<file path="src/rtl/conv_window_accumulator.sv">
// conv_window_accumulator: multi-channel windowed accumulator for the convolution datapath.
// Each channel sums TAP_COUNT accepted samples. The window result is then held in a
// result register and presented on a valid/ready output.
// Optional feature: define ACCUM_SAT_EN for saturating adds with sticky per-channel
// overflow flags. Without it, adds wrap and OutOvf is tied low.
module conv_window_accumulator #(
  parameter int WIDTH     = 32,
  parameter int IN_WIDTH  = 32,
  parameter int CHANNELS  = 4,
  parameter int TAP_COUNT = 9
) (
  input  logic                          Clk,
  input  logic                          Reset,
  input  logic                          Clear,
  input  logic                          InValid,
  output logic                          InReady,
  input  logic [CHANNELS*IN_WIDTH-1:0]  InData,
  output logic                          OutValid,
  input  logic                          OutReady,
  output logic [CHANNELS*WIDTH-1:0]     OutData,
  output logic [CHANNELS-1:0]           OutOvf,
  output logic [$clog2(TAP_COUNT)-1:0]  TapCnt
);

  localparam int CNT_W = $clog2(TAP_COUNT);
  localparam logic [CNT_W-1:0] LAST_TAP = CNT_W'(TAP_COUNT - 1);

  logic signed [WIDTH-1:0] sum_q    [CHANNELS];
  logic signed [WIDTH-1:0] sum_next [CHANNELS];
  logic signed [WIDTH-1:0] ext      [CHANNELS];
  logic signed [WIDTH-1:0] raw      [CHANNELS];
  logic                    last_tap;
  logic                    accept;

  // Only the final tap of a window stalls, and only while an older result is still unread.
  assign last_tap = (TapCnt == LAST_TAP);
  assign InReady  = !Clear && !(OutValid && !OutReady && last_tap);
  assign accept   = InValid && InReady;

  // Sign-extend each channel's sample and form the plain two's complement sum.
  always_comb begin
    for (int c = 0; c < CHANNELS; c++) begin
      ext[c] = WIDTH'($signed(InData[c*IN_WIDTH +: IN_WIDTH]));
      raw[c] = sum_q[c] + ext[c];
    end
  end

`ifdef ACCUM_SAT_EN
  localparam logic signed [WIDTH-1:0] SAT_MAX = {1'b0, {(WIDTH-1){1'b1}}};
  localparam logic signed [WIDTH-1:0] SAT_MIN = {1'b1, {(WIDTH-1){1'b0}}};

  logic [CHANNELS-1:0] add_ovf;
  logic [CHANNELS-1:0] ovf_q;

  // Detect signed overflow of this add and clamp toward the operands' common sign.
  always_comb begin
    for (int c = 0; c < CHANNELS; c++) begin
      add_ovf[c]  = (sum_q[c][WIDTH-1] == ext[c][WIDTH-1]) &&
                    (raw[c][WIDTH-1] != sum_q[c][WIDTH-1]);
      sum_next[c] = raw[c];
      if (add_ovf[c]) begin
        sum_next[c] = sum_q[c][WIDTH-1] ? SAT_MIN : SAT_MAX;
      end
    end
  end

  // Overflow flags are sticky within a window and are handed to OutOvf with the result.
  always_ff @(posedge Clk or posedge Reset) begin
    if (Reset) begin
      ovf_q  <= '0;
      OutOvf <= '0;
    end else if (Clear) begin
      ovf_q <= '0;
    end else if (accept) begin
      if (last_tap) begin
        OutOvf <= ovf_q | add_ovf;
        ovf_q  <= '0;
      end else begin
        ovf_q <= ovf_q | add_ovf;
      end
    end
  end
`else
  // Wrapping arithmetic: the plain sum is the next value.
  always_comb begin
    for (int c = 0; c < CHANNELS; c++) begin
      sum_next[c] = raw[c];
    end
  end

  assign OutOvf = '0;
`endif

  // Result valid: set by a completed window, dropped once downstream takes it.
  always_ff @(posedge Clk or posedge Reset) begin
    if (Reset) begin
      OutValid <= 1'b0;
    end else if (accept && last_tap) begin
      OutValid <= 1'b1;
    end else if (OutReady) begin
      OutValid <= 1'b0;
    end
  end

  // Running sums, tap counter and result register. Clear only touches the window in progress.
  always_ff @(posedge Clk or posedge Reset) begin
    if (Reset) begin
      for (int c = 0; c < CHANNELS; c++) begin
        sum_q[c] <= '0;
      end
      TapCnt  <= '0;
      OutData <= '0;
    end else if (Clear) begin
      for (int c = 0; c < CHANNELS; c++) begin
        sum_q[c] <= '0;
      end
      TapCnt <= '0;
    end else if (accept) begin
      if (last_tap) begin
        for (int c = 0; c < CHANNELS; c++) begin
          OutData[c*WIDTH +: WIDTH] <= sum_next[c];
          sum_q[c]                  <= '0;
        end
        TapCnt <= '0;
      end else begin
        for (int c = 0; c < CHANNELS; c++) begin
          sum_q[c] <= sum_next[c];
        end
        TapCnt <= TapCnt + 1'b1;
      end
    end
  end

endmodule

</file>
<file path="config.mk">
export PLATFORM = asap7
export DESIGN_NAME = conv_window_accumulator
export DESIGN_NICKNAME = d
export VERILOG_FILES = /design/src/rtl/conv_window_accumulator.sv
export SDC_FILE = /design/constraint.sdc
export NUM_CORES = 1
export LEC_CHECK = 0
export BUFFER_PORTS_ARGS = -buffer_cell BUFx2_ASAP7_75t_R
export CORE_MARGIN = 1
export CORE_UTILIZATION = 23
export CORNER = BC
export DETAILED_ROUTE_END_ITERATION = 8
export PLACE_DENSITY = 0.41
export SLEW_MARGIN = 25
export SYNTH_ARGS = -nofsm -noshare
export SYNTH_HDL_FRONTEND = slang
export SYNTH_SLANG_ARGS = --single-unit
</file>
<file path="constraint.sdc">
# times in ps, capacitances in fF
create_clock -name Clk -period 800 [get_ports Clk]
set_clock_uncertainty 10 [all_clocks]
set_input_delay 160 -clock Clk [delete_from_list [all_inputs] [get_ports Clk]]
set_output_delay 160 -clock Clk [all_outputs]
set_load 10 [all_outputs]
</file>
### After elaboration in Yosys (flattened, before gate mapping)

Cells that the tools add are included.

| storage, ports and cells | value |
|---|---|
| register bits after elaboration | 261 |
| input bits | 133 |
| word-level logic and storage cells | 33 |

| cells by class | value |
|---|---|
| add/sub/neg operators | 5 |
| equal/unequal tests | 1 |
| muxes and demuxes | 8 |
| bitwise logic cells | 1 |
| reduce and logical (&&, ||, !) cells | 11 |

Operator list:

| operator | number |
|---|---|
| 128-bit two-way mux | 3 |
| 32-bit adder | 4 |
| 4-bit two-way mux | 3 |
| 1-bit logical AND | 5 |
| 4-bit by 1-bit adder with 4-bit output (second input constant) | 1 |
| 4-bit equality test (second input constant) | 1 |
| 2-bit nonzero test | 2 |
| 1-bit zero test | 3 |
| 3-bit AND reduction | 1 |
| 1-bit two-way mux | 2 |
| 1-bit inverter | 1 |

### Longest topological paths before layout

Gate-level depths: netlist (run 1).

| logic depth | value |
|---|---|
| depth after elaboration | 8 |
| mapped depth | 13 |
| mapped depth without buffers | 13 |

### Worst setup path before layout (run 1)

OpenSTA, ideal clock, no wires.

| path | value |
|---|---|
| path type | input to register |
| from | input InData[64] |
| to | register OutData[94] |
| setup time | 14.6 ps |
| arrival | 401.8 ps |
| data required time | 775.4 ps |
| setup slack | 373.6 ps |
| stages on the path | 12 |
| buffers on the path | 0 |
| cells stage by stage | AND2x2 > FAx1 > INVx1 > AO221x2 > AND4x2 > OA211x2 > OR3x2 > AO21x2 > AOI221x1 > OA21x2 > XNOR2x2 > AO21x2 |

| between the ends | value |
|---|---|
| longest elaborated chain between the ends | 1 |

RTL lines:

| what | RTL line | source |
|---|---|---|
| start, declared | 17 | `input logic [CHANNELS*IN_WIDTH-1:0] InData,` |
| 32-bit adder | 44 | `raw[c] = sum_q[c] + ext[c];` |
| end signal, assigned by index | 121 | `OutData[c*WIDTH +: WIDTH] <= sum_next[c];` |
| end, declared | 20 | `output logic [CHANNELS*WIDTH-1:0] OutData,` |

Every way passes these cells.
A chain may end at the register's enable or synchronous reset.

### Worst setup path in the final report (run 1)

| path | value |
|---|---|
| from | input OutReady |
| to | output InReady |

| between the ends | value |
|---|---|
| longest elaborated chain between the ends | 5 |

RTL lines:

| what | RTL line | source |
|---|---|---|
| start, declared | 19 | `input logic OutReady,` |
| 1-bit zero test | 37 | `assign InReady = !Clear && !(OutValid && !OutReady && last_tap);` |
| 1-bit logical AND (2 in a row) | 37 |  |
| 1-bit zero test | 37 |  |
| 1-bit logical AND | 37 |  |
| end, declared | 16 | `output logic InReady,` |

Every way passes these cells.

==> results by group, run 1 <==
Layout
  • Count of antenna diodes in the layout: 0
  • Number of standard cells in the layout, taps in and fillers out: 3,235
  • Area taken by flip-flops and latches: 98.9 um^2
  • Area growth syn-to-layout: 14.7%
  • Post-Route Utilization: 0.266
  • Filler Cell Count: 6,356
  • Highest-count cells in the layout ignoring fill and taps: INVx1_ASAP7_75t_R (323), AO21x1_ASAP7_75t_R (273), BUFx2_ASAP7_75t_R (267), DFFASRHQNx1_ASAP7_75t_R (261), TIEHIx1_ASAP7_75t_R (261)
  • Most common cell after layout, fill and taps aside: INVx1_ASAP7_75t_R
  • Number of nets in the finished design: 3,018
  • Multi-input logic area: 195 um^2
  • Area of all placed cells without fillers: 360 um^2
  • Share of layout cells above drive strength 1: 0.390

Logic synthesis
  • Total of flip-flops plus latches after synthesis: 261
  • Mapped Avg Cell Area: 0.131 um^2
  • Post-synthesis instance area: 314 um^2
  • Primary FF master, synth: DFFASRHQNx1_ASAP7_75t_R
  • Number of distinct library cells after synthesis: 44
  • Ys async rst share: 1.00
  • Number of instances in the synthesized netlist: 2,387
  • Sequential element share of the synthesized area: 0.315
  • Ys Warns: 1

Min path
  • Launch point of the worst hold path: sum_q[7]$_DFFE_PP0P_
  • Instance count along the most critical hold path: 1
  • Path type of the worst min-delay path: reg2reg
  • Worst-case hold path end point: sum_q[7]$_DFFE_PP0P_

Power and ir drop
  • Switching power of the nets: 0.974 mW
  • Share of total power consumed by net switching: 0.405
  • Internal power: 1.43 mW
  • Relative contribution of combinational cells to total power: 0.581
  • Seq pwr share: 0.217
  • Static power due to leakage: 214 nW
  • Cell Pwr Density: 6680 nW/um^2
  • Max rail drop VDD: 2.74 mV
  • Clock power share: 0.201

Drt
  • Total Wirelength: 9.01 mm
  • Post-detailed-route DRC marker count: 0
  • Vias after detailed routing: 23,300
  • Drt first-iter violations: 386
  • Wire length per cell after detailed routing: 2.78 um
  • Antenna viol nets, final: 0
  • Via count normalized by instance count: 7.19
  • Pre-antenna DRT Iters: 4

Critical path
  • Crit Path Category: in2out
  • Worst EP arrival: 254 ps
  • Crit Path Max Fanout: 3
  • CP Data Required Time: 630 ps
  • CP max-delay cell: BUFx2_ASAP7_75t_R
  • Most frequent CP cell: BUFx2_ASAP7_75t_R
  • Critical R2R Launch: TapCnt[0]$_DFFE_PP0P_
  • Kind of start point of the critical path: primary input
  • Sort of element at the end of the critical path: output pin
  • Highest cell delay on the worst timing path: 25 ps
  • Critical path cell sequence: BUFx2 -> NOR2x1 -> NAND2x1 -> AND2x2 -> BUFx2
  • Worst reg-to-reg path cell count: 6
  • Reg2reg setup slack: 438 ps
  • Endpoint of the lowest-slack register-to-register path: OutData[18]$_DFFE_PP0P_

GRT
  • Global-route wire length before repair: 13.1 mm
  • Global Route Usage Sum: 0.0691
  • Vias in the first global route: 20,900
  • Largest net degree at the start of global routing: 81
  • GRT Residual Overflow: 0

Clocking
  • Post-CTS resize count: 0
  • TritonCTS clock tree: built
  • Master cell of the clock root buffer: BUFx8_ASAP7_75t_R
  • Post-CTS Setup Bufs: 0
  • Worst skew pair latency: 74 ps
  • Clock-pin slew on the worst setup and hold paths: 11 ps
  • Num CTS Buffers: 20
  • Clock sink count: 261
  • Buffer levels on the longest clock path: 3
  • Number of hold buffers added after cts: 0
  • H-tree lvl count: 1

Timing
  • Shortest clock period the worst path allows after layout: 424 ps
  • RSZ-0062 raised after global routing: no
  • Setup TNS: 0 ps
  • Final Hold Vio Count: 0
  • Maximum operating frequency: 2.36 GHz
  • Max-slew violation count: 0
  • Final worst-path cycle share: 0.530
  • Headroom to the max-slew limit: 0.331
  • Final setup fails: 0
  • Transition at the pin with the smallest max-transition slack: 214 ps
  • Hold slack final: 33.6 ps

Die
  • FP Rows: 136
  • Core Area: 1350 um^2
  • Vert. Die Dim: 38.9 um
  • Ports: 271
  • Die area: 1520 um^2
  • Starting Density: 0.232
  • Width of the die: 38.9 um

Place
  • Number of input and output port buffers inserted: 266
  • RD Place Congestion: 0.563
  • Placement-stage cell area: 351 um^2
  • Detailed placer's ending HPWL: 6.77 mm
  • Instance count after placement with tap cells included: 3,198

Run status
  • Run status: complete, no violations

Job
  • Max-cap violation count: 0
[Yosys cell counts, drive strengths merged (22+ instances only)]
| cell | number | area [um^2] |
|---|---|---|
| AOI21 | 41 | 4.78 |
| AO22 | 30 | 3.94 |
| XNOR2 | 251 | 40.3 |
| AND3 | 104 | 9.10 |
| NOR2 | 65 | 5.69 |
| XOR2 | 67 | 10.7 |
| AO32 | 22 | 2.57 |
| AO221 | 26 | 3.81 |
| OR3 | 22 | 1.95 |
| OA21 | 82 | 8.37 |
| OA211 | 52 | 6.07 |
| INV | 324 | 14.2 |
| MAJ | 42 | 5.51 |
| AND2 | 242 | 21.2 |
| DFFASRHQN | 261 | 98.9 |
| OR2 | 48 | 4.23 |
| NAND2 | 124 | 10.8 |
| BUF | 74 | 5.53 |
| OAI22 | 50 | 7.29 |
| OAI21 | 108 | 12.6 |
| AO21 | 277 | 24.3 |
[stage by stage]
step,setup slack (ps),total power [mW]
after detailed placement,332,1.93
after CTS,372,2.43
after global placement,333,1.94
after global routing,370,2.51
final,376,2.40
after floorplan,133,1.76
[state kept, by name, summed over array words and instances, names as in the netlist]
| signal | count |
|---|---|
| OutData | 128 |
| OutValid | 1 |
| TapCnt | 4 |
| sum_q | 128 |
[per-layer routing]
layer  up-vias  share of wire  track usage  wire length [um]
M1        8720              -            -                 -
M4         187          0.063       0.0189               567
M2       13600           0.44        0.168              3980
M5           0          0.033       0.0153               293
M3         788           0.46        0.135              4170
M7           -              0            0                 0
M6           0              0            0                 0
[logic make-up (layout without fill, tap and decap cells)]
group           count (synthesis)  in the layout  synth area share
flops                         261            261             0.315
simple gates                  645            645             0.185
fa+ha+maj                      46             46            0.0202
other cells                     2            265          0.000279
compound gates                717            717             0.254
xor+xnor                      318            318             0.163
buf+inv                       398            642            0.0628
[critical path, delay by kind of cell]
family,cells,cell delay (ps)
simple gates,3,50
buf+inv,2,36
[power groups by stage]
stage	sequential [mW]	combinational, mW	clock (mW)
after detailed placement	0.530	1.40	0
after floorplan	0.520	1.24	0
after global placement	0.531	1.41	0
after global routing	0.529	1.46	0.517
after CTS	0.523	1.41	0.501
final	0.522	1.40	0.484
[cell type report]
type / instances / area share
inverter: 324 / 0.0395
clock inverter: 7 / 0.00174
tie: 265 / 0.0322
sequential: 261 / 0.275
timing repair buffer: 283 / 0.0606
multi-input combinational: 1726 / 0.542
tap: 341 / 0.0276
clock buffer: 28 / 0.0211
[worst max path at each step]
stage / startpoint / end / slack, ps
final: OutReady / InReady / 376
after global routing: OutReady / InReady / 370
after CTS: OutReady / InReady / 372
after detailed placement: InData[64] / OutData[94]$_DFFE_PP0P_ / 332
after global placement: InData[64] / OutData[94]$_DFFE_PP0P_ / 333
after floorplan: Reset / OutData[0]$_DFFE_PP0P_ / 133
No activity file was read; power rests on OpenSTA's default activity.
==> inputs of run 2 (changes only) <==
Settings changed: ABC_AREA set to 1.
Clock period 800 ps to 390 ps, I/O delays scaled along.
==> run 2 against run 1 <==
Effect of this change: synthesized cell count increased by 34%; critical path depth rose by 4; core utilization fell by 0.55 points; largest cell class unchanged; highest routed layer unchanged.
==> results by group, run 2 <==
Power and ir drop
  • Seq pwr share: 0.231 (was 0.217)
  • Relative contribution of combinational cells to total power: 0.582 (was 0.581)
  • Internal power: 2.55 mW (was 1.43 mW)
  • Share of total power consumed by net switching: 0.501 (was 0.405)
  • Tot Pwr: 5.11 mW (was 2.40 mW)
  • Clock power share: 0.188 (was 0.201)
  • Max rail drop VDD: 5.31 mV (was 2.74 mV)
  • Static power due to leakage: 232 nW (was 214 nW)
  • Cell Pwr Density: 11,900 nW/um^2 (was 6680 nW/um^2)
  • Switching power of the nets: 2.56 mW (was 0.974 mW)

Logic synthesis
  • Biggest area contributors in the synthesized netlist: DFFASRHQNx1_ASAP7_75t_R (26%), NOR2x1_ASAP7_75t_R (13%), AOI21x1_ASAP7_75t_R (12%) (was DFFASRHQNx1_ASAP7_75t_R (32%), XNOR2x2_ASAP7_75t_R (13%), AO21x1_ASAP7_75t_R (7.6%))
  • Most numerous cell types in the synthesized netlist: INVx1_ASAP7_75t_R (580), NOR2x1_ASAP7_75t_R (545), NAND2x1_ASAP7_75t_R (512) (was INVx1_ASAP7_75t_R (324), AO21x1_ASAP7_75t_R (274), DFFASRHQNx1_ASAP7_75t_R (261))
  • Most numerous cell in the Yosys netlist: INVx1_ASAP7_75t_R (unchanged)
  • Ys async rst share: 1.00 (unchanged)
  • Post-synthesis instance area: 379 um^2 (was 314 um^2)
  • Mapped Avg Cell Area: 0.118 um^2 (was 0.131 um^2)
  • Total of flip-flops plus latches after synthesis: 261 (unchanged)
  • Ys Warns: 1 (unchanged)
  • Number of instances in the synthesized netlist: 3,205 (was 2,387)
  • Sequential element share of the synthesized area: 0.261 (was 0.315)
  • Number of distinct library cells after synthesis: 32 (was 44)
  • Cell type with the highest aggregate area in the netlist: DFFASRHQNx1_ASAP7_75t_R (unchanged)
  • Share of Yosys cell area claimed by the top area cell type: 0.261 (was 0.315)
  • Primary FF master, synth: DFFASRHQNx1_ASAP7_75t_R (unchanged)

Timing
  • Headroom to the max-slew limit: 0.382 (was 0.331)
  • Max-slew violation count: 0 (unchanged)
  • Final setup fails: 0 (unchanged)
  • Final Hold Vio Count: 0 (unchanged)
  • Maximum operating frequency: 2.82 GHz
  • RSZ-0062 raised after global routing: no (unchanged)
  • Transition at the pin with the smallest max-transition slack: 198 ps (was 214 ps)
  • Shortest clock period the worst path allows after layout: 354 ps
  • Setup TNS: 0 ps (unchanged)
  • Final worst-path cycle share: 0.908

Place
  • Number of input and output port buffers inserted: 266 (unchanged)
  • Detailed placer's ending HPWL: 9.55 mm (was 6.77 mm)
  • RD Place Congestion: 0.568 (was 0.563)

GRT
  • GRT Residual Overflow: 0 (unchanged)
  • Global-route wire length before repair: 16.2 mm (was 13.1 mm)
  • Vias in the first global route: 25,100 (was 20,900)
  • Global Route Usage Sum: 0.0735 (was 0.0691)
  • Largest net degree at the start of global routing: 71 (was 81)

Drt
  • Wire length per cell after detailed routing: 2.73 um (was 2.78 um)
  • Pre-antenna DRT Iters: 4 (unchanged)
  • Total Wirelength: 11.2 mm (was 9.01 mm)
  • Via count normalized by instance count: 6.67 (was 7.19)
  • Antenna viol nets, final: 0 (unchanged)
  • Post-detailed-route DRC marker count: 0 (unchanged)
  • Vias after detailed routing: 27,400 (was 23,300)
  • Drt first-iter violations: 289 (was 386)

Critical path
  • Sort of element at the end of the critical path: register (was output pin)
  • CP Data Required Time: 444 ps (was 630 ps)
  • Crit Path Max Fanout: 49 (was 3)
  • Worst EP arrival: 408 ps (was 254 ps)
  • Kind of start point of the critical path: register (was primary input)
  • Crit Path Category: reg2reg (was in2out)

Clocking
  • Clock sink count: 261 (unchanged)
  • Worst skew pair latency: 78 ps (was 74 ps)
  • TritonCTS clock tree: built (unchanged)
  • Master cell of the clock root buffer: BUFx8_ASAP7_75t_R (unchanged)
  • Post-CTS Setup Bufs: 0 (unchanged)
  • Buffer levels on the longest clock path: 3 (unchanged)
  • Num CTS Buffers: 20 (unchanged)
  • Clock-pin slew on the worst setup and hold paths: 11 ps (about the same)
  • H-tree lvl count: 1 (unchanged)

Run status
  • Run status: complete, no violations (unchanged)

Die
  • Vert. Die Dim: 42.6 um (was 38.9 um)
  • Width of the die: 42.6 um (was 38.9 um)
  • Ports: 271 (unchanged)
  • Starting Density: 0.231 (was 0.232)
  • FP Rows: 150 (was 136)
  • Core Area: 1640 um^2 (was 1350 um^2)
  • Die area: 1820 um^2 (was 1520 um^2)

Layout
  • Largest registers: OutData: 128 flops, sum_q: 128 flops, TapCnt: 4 flops (unchanged)
  • Filler Cell Count: 7,956 (was 6,356)
  • Area growth syn-to-layout: 12.6% (was 14.7%)
  • Share of layout cells above drive strength 1: 0.170 (was 0.390)
  • Most common cell after layout, fill and taps aside: INVx1_ASAP7_75t_R (unchanged)
  • Highest-count cells in the layout ignoring fill and taps: INVx1_ASAP7_75t_R (578), NOR2x1_ASAP7_75t_R (545), NAND2x1_ASAP7_75t_R (512), AOI21x1_ASAP7_75t_R (406), OAI21x1_ASAP7_75t_R (347) (was INVx1_ASAP7_75t_R (323), AO21x1_ASAP7_75t_R (273), BUFx2_ASAP7_75t_R (267), DFFASRHQNx1_ASAP7_75t_R (261), TIEHIx1_ASAP7_75t_R (261))
  • Count of antenna diodes in the layout: 0 (unchanged)
  • Number of nets in the finished design: 3,860 (was 3,018)

Job
  • Max-cap violation count: 0 (unchanged)

Min path
  • Path type of the worst min-delay path: in2reg (was reg2reg)
-- run 2: area by class of cell --
type,count,area (um^2),share of cell area
Tap cell,376,11.0,0.0257
Tie cell,265,11.6,0.0271
Timing Repair Buffer,304,23.3,0.0546
Multi-Input combinational cell,2286,249,0.583
Clock buffer,26,7.14,0.0167
Clock inverter,7,0.569,0.00133
Sequential cell,261,98.9,0.232
Inverter,585,25.8,0.0603
-- run 2: power groups by stage --
stage / sequential [mW] / combinational [mW] / clock [mW]
5_1_grt: 1.19 / 3.12 / 1.03
6_report: 1.18 / 2.97 / 0.958
3_3_place_gp: 1.20 / 3.01 / 0
2_1_floorplan: 1.17 / 2.53 / 0
4_1_cts: 1.18 / 3.01 / 0.995
3_5_place_dp: 1.20 / 3.00 / 0
-- run 2: logic make-up after synthesis --
family,Yosys count,synth area share
other,2,0.000231
DFF,261,0.261
xor gates and xnor gates,262,0.111
and+or+nand+nor,1140,0.274
adders and majority gates,4,0.00215
buffers and inverters,656,0.0827
AOI/OAI and AO/OA,880,0.270
-- run 2: worst paths after layout --
| kind | from | endpoint | slack [ps] | cells after the start |
|---|---|---|---|---|
| setup / recovery | TapCnt[0]$_DFFE_PP0P_ | OutData[122]$_DFFE_PP0P_ | 36 | 9 |
| hold / removal | OutReady | OutValid$_DFFE_PP0P_ | 15 | 3 |
| setup reg to reg | TapCnt[0]$_DFFE_PP0P_ | OutData[122]$_DFFE_PP0P_ | 36 | 9 |
| hold reg to reg | sum_q[97]$_DFFE_PP0P_ | sum_q[97]$_DFFE_PP0P_ | 32 | 1 |
| max in group asynchronous | Reset | OutData[7]$_DFFE_PP0P_ | 244 | 4 |
| min in group asynchronous | Reset | OutData[103]$_DFFE_PP0P_ | 17 | 3 |
-- run 2: critical path: stages (launching register included) --
cell and delay, ps:
DFFASRHQNx1_ASAP7_75t_R 52, INVx2_ASAP7_75t_R 13, OR4x2_ASAP7_75t_R 43, NAND2x2_ASAP7_75t_R 25, NAND2x2_ASAP7_75t_R 12, NAND2x2_ASAP7_75t_R 28
NOR2x2_ASAP7_75t_R 36, BUFx6f_ASAP7_75t_R 28, NOR2x1_ASAP7_75t_R 26, AOI21x1_ASAP7_75t_R 10
-- run 2: per-stage QoR --
step                      instance area, um^2  utilization  hold slack [ps]  instances  setup WS [ps]
after detailed placement                  420        0.255             32.4       4076           26.6
after floorplan                           391            -             30.3       3468           57.7
after CTS                                 427        0.260            0.368       4110           43.7
after global placement                    420        0.255             32.0       4076           30.9
after global routing                      427        0.260             8.19       4110           15.5
final                                     427        0.260             15.4       4110           35.8
-- run 2: metal layers --
layer	GRT usage	vias to the layer above	wire, um
M1	-	10800	-
M2	0.181	15700	5010
M3	0.147	809	5300
M4	0.0174	149	624
M5	0.0122	0	301
M6	0	0	0
M7	0	-	0
-- run 2: what timing repair did --
action / 4_1_cts / 5_1_grt
hold buffers: 1 / 0
setup endpoints to repair: 0 / 0
endpoints found under the hold margin: 12 / 0
gates resized for setup: 0 / 0
==> inputs of run 3 (changes only) <==
Settings changed: CTS_CLUSTER_DIAMETER set to 40.
Clock period 390 ps to 450 ps, I/O delays scaled along.
==> run 3 against run 2 <==
Effect of this change: sequential power decreased by 14%; sequential share of layout area about the same; cell area decreased by 0.17%; critical path type unchanged; critical endpoint is now OutData[31]$_DFFE_PP0P_; largest power group unchanged.
==> results by group, run 3 (synthesis gave the netlist of run 2 again) <==
Layout
  • Count of antenna diodes in the layout: 0 (unchanged)
  • Area taken by flip-flops and latches: 98.9 um^2 (unchanged)
  • Share of layout cells above drive strength 1: 0.167 (was 0.170)
  • Area growth syn-to-layout: 12.4% (was 12.6%)
  • Largest registers: OutData: 128 flops, sum_q: 128 flops, TapCnt: 4 flops (unchanged)
  • Highest-count cells in the layout ignoring fill and taps: INVx1_ASAP7_75t_R (578), NOR2x1_ASAP7_75t_R (545), NAND2x1_ASAP7_75t_R (512), AOI21x1_ASAP7_75t_R (406), OAI21x1_ASAP7_75t_R (347) (unchanged)
  • Filler Cell Count: 7,987 (was 7,956)
  • Number of nets in the finished design: 3,845 (was 3,860)
  • Multi-input logic area: 249 um^2 (unchanged)
  • Area of all placed cells without fillers: 427 um^2 (about the same)
  • Most common cell after layout, fill and taps aside: INVx1_ASAP7_75t_R (unchanged)

Clocking
  • TritonCTS clock tree: built (unchanged)
  • Post-CTS resize count: 0 (unchanged)
  • Post-CTS Setup Bufs: 0 (unchanged)
  • Worst skew pair latency: 74 ps (was 78 ps)
  • Num CTS Buffers: 20 (unchanged)
  • Clock-pin slew on the worst setup and hold paths: 15 ps (was 11 ps)
  • Buffer levels on the longest clock path: 3 (unchanged)
  • H-tree lvl count: 1 (unchanged)
  • Number of hold buffers added after cts: 0 (was 1)
  • Master cell of the clock root buffer: BUFx8_ASAP7_75t_R (unchanged)
  • Clock sink count: 261 (unchanged)

Die
  • Width of the die: 42.6 um (unchanged)
  • Core Area: 1640 um^2 (unchanged)
  • Die area: 1820 um^2 (unchanged)
  • FP Rows: 150 (unchanged)
  • Ports: 271 (unchanged)
  • Starting Density: 0.231 (unchanged)
  • Vert. Die Dim: 42.6 um (unchanged)

Place
  • Setup slack at placement: 43.5 ps (was 26.6 ps)
  • Placement-stage cell area: 418 um^2 (was 420 um^2)
  • Detailed placer's ending HPWL: 9.40 mm (was 9.55 mm)
  • RD Place Congestion: 0.572 (was 0.568)
  • Number of input and output port buffers inserted: 266 (unchanged)

Power and ir drop
  • Cell Pwr Density: 10,400 nW/um^2 (was 11,900 nW/um^2)
  • Tot Pwr: 4.43 mW (was 5.11 mW)
  • Max rail drop VDD: 3.34 mV (was 5.31 mV)
  • Static power due to leakage: 231 nW (was 232 nW)

GRT
  • Global Route Usage Sum: 0.0727 (was 0.0735)
  • Most Used Layer, Global Route: M2 (unchanged)
  • Vias in the first global route: 25,100 (about the same)
  • Global routing usage on M4: 0.0173 (was 0.0174)
  • GR Util M3: 0.142 (was 0.147)
  • GRT Residual Overflow: 0 (unchanged)
  • Global-route wire length before repair: 16.0 mm (was 16.2 mm)
  • Largest net degree at the start of global routing: 86 (was 71)
  • M2 Track Usage GR: 0.181 (about the same)

Timing
  • Shortest clock period the worst path allows after layout: 386 ps (was 354 ps)
  • Final worst-path setup slack: 64.2 ps (was 35.8 ps)
  • Final worst-path cycle share: 0.857 (was 0.908)
  • Final setup fails: 0 (unchanged)
  • Headroom to the max-slew limit: 0.311 (was 0.382)
  • Hold slack final: 11.7 ps (was 15.4 ps)
  • Setup TNS: 0 ps (unchanged)
  • RSZ-0062 raised after global routing: no (unchanged)
  • Final Hold Vio Count: 0 (unchanged)
  • Transition at the pin with the smallest max-transition slack: 220 ps (was 198 ps)
  • Maximum operating frequency: 2.59 GHz (was 2.82 GHz)
  • Max-slew violation count: 0 (unchanged)

Critical path
  • Reg2reg setup slack: 64 ps (was 36 ps)
  • Sort of element at the end of the critical path: register (unchanged)
  • Worst EP arrival: 431 ps (was 408 ps)
  • Kind of start point of the critical path: register (unchanged)
  • Crit Path Category: reg2reg (unchanged)
  • Crit Path Max Fanout: 24 (was 49)
  • CP Data Required Time: 495 ps (was 444 ps)

Job
  • Max-cap violation count: 0 (unchanged)

Drt
  • Routed length on M4: 649 um (was 624 um)
  • Via count normalized by instance count: 6.71 (was 6.67)
  • Antenna viol nets, final: 0 (unchanged)
  • Post-detailed-route DRC marker count: 0 (unchanged)
  • Pre-antenna DRT Iters: 4 (unchanged)
  • Vias after detailed routing: 27,500 (was 27,400)
  • Drt first-iter violations: 282 (was 289)
  • Wire length per cell after detailed routing: 2.73 um (about the same)
  • M2 Wirelength: 5.02 mm (was 5.01 mm)
  • M3 wirelength from detailed routing: 5.18 mm (was 5.30 mm)
  • Total Wirelength: 11.2 mm (about the same)

Run status
  • Run status: complete, no violations (unchanged)

Min path
  • Path type of the worst min-delay path: in2async (was in2reg)
run 3: cell types whose count changed in the layout (fill, tap and decap cells not counted), sizes merged:
cell,change
BUF,-13
CKINVDC,+2
INV,-1
run 3: critical path: stages, from the launching register on:
cell and delay, ps:
DFFASRHQNx1_ASAP7_75t_R 52, INVx2_ASAP7_75t_R 12, OR4x2_ASAP7_75t_R 46, NAND2x2_ASAP7_75t_R 27, NAND2x2_ASAP7_75t_R 13, NAND2x2_ASAP7_75t_R 27, NOR2x2_ASAP7_75t_R 34, INVx2_ASAP7_75t_R 58
BUFx6f_ASAP7_75t_R 34, NAND2x1_ASAP7_75t_R 11, NAND2x1_ASAP7_75t_R 11
run 3: area by class of cell:
type	count	share of cell area
clock inverter	8	0.00290
tie	265	0.0272
timing repair buffer	289	0.0515
tap	376	0.0257
multi-input combinational	2286	0.584
inverter	585	0.0604
clock buffer	28	0.0167
sequential	261	0.232
run 3: per-stage QoR:
step | std cells | utilization
finish | 4098 | 0.260
global placement | 4062 | 0.255
global route | 4098 | 0.260
floorplan | 3468 | -
detailed placement | 4062 | 0.255
CTS | 4098 | 0.260
run 3: metal layers:
| metal | up-vias | part of all wire |
|---|---|---|
| M1 | 10700 | - |
| M2 | 15900 | 0.45 |
| M3 | 732 | 0.46 |
| M4 | 153 | 0.058 |
| M5 | 2 | 0.028 |
| M6 | 0 | 0 |
| M7 | - | 0 |
run 3: power by group:
part           switching, mW  internal (mW)
sequential             0.138          0.883
combinational           1.70          0.869
clock                  0.389          0.451
run 3: path summary, 6_finish.rpt:
path | cells past startpoint | to | start
worst max-delay path | 10 | OutData[31]$_DFFE_PP0P_ | TapCnt[1]$_DFFE_PP0P_
worst max register to register | 10 | OutData[31]$_DFFE_PP0P_ | TapCnt[1]$_DFFE_PP0P_
max in group asynchronous | 3 | sum_q[52]$_DFFE_PP0P_ | Reset
worst min register to register | 1 | sum_q[65]$_DFFE_PP0P_ | sum_q[65]$_DFFE_PP0P_
worst min-delay path | 2 | OutData[108]$_DFFE_PP0P_ | Reset
min in group Clk | 3 | OutValid$_DFFE_PP0P_ | OutReady
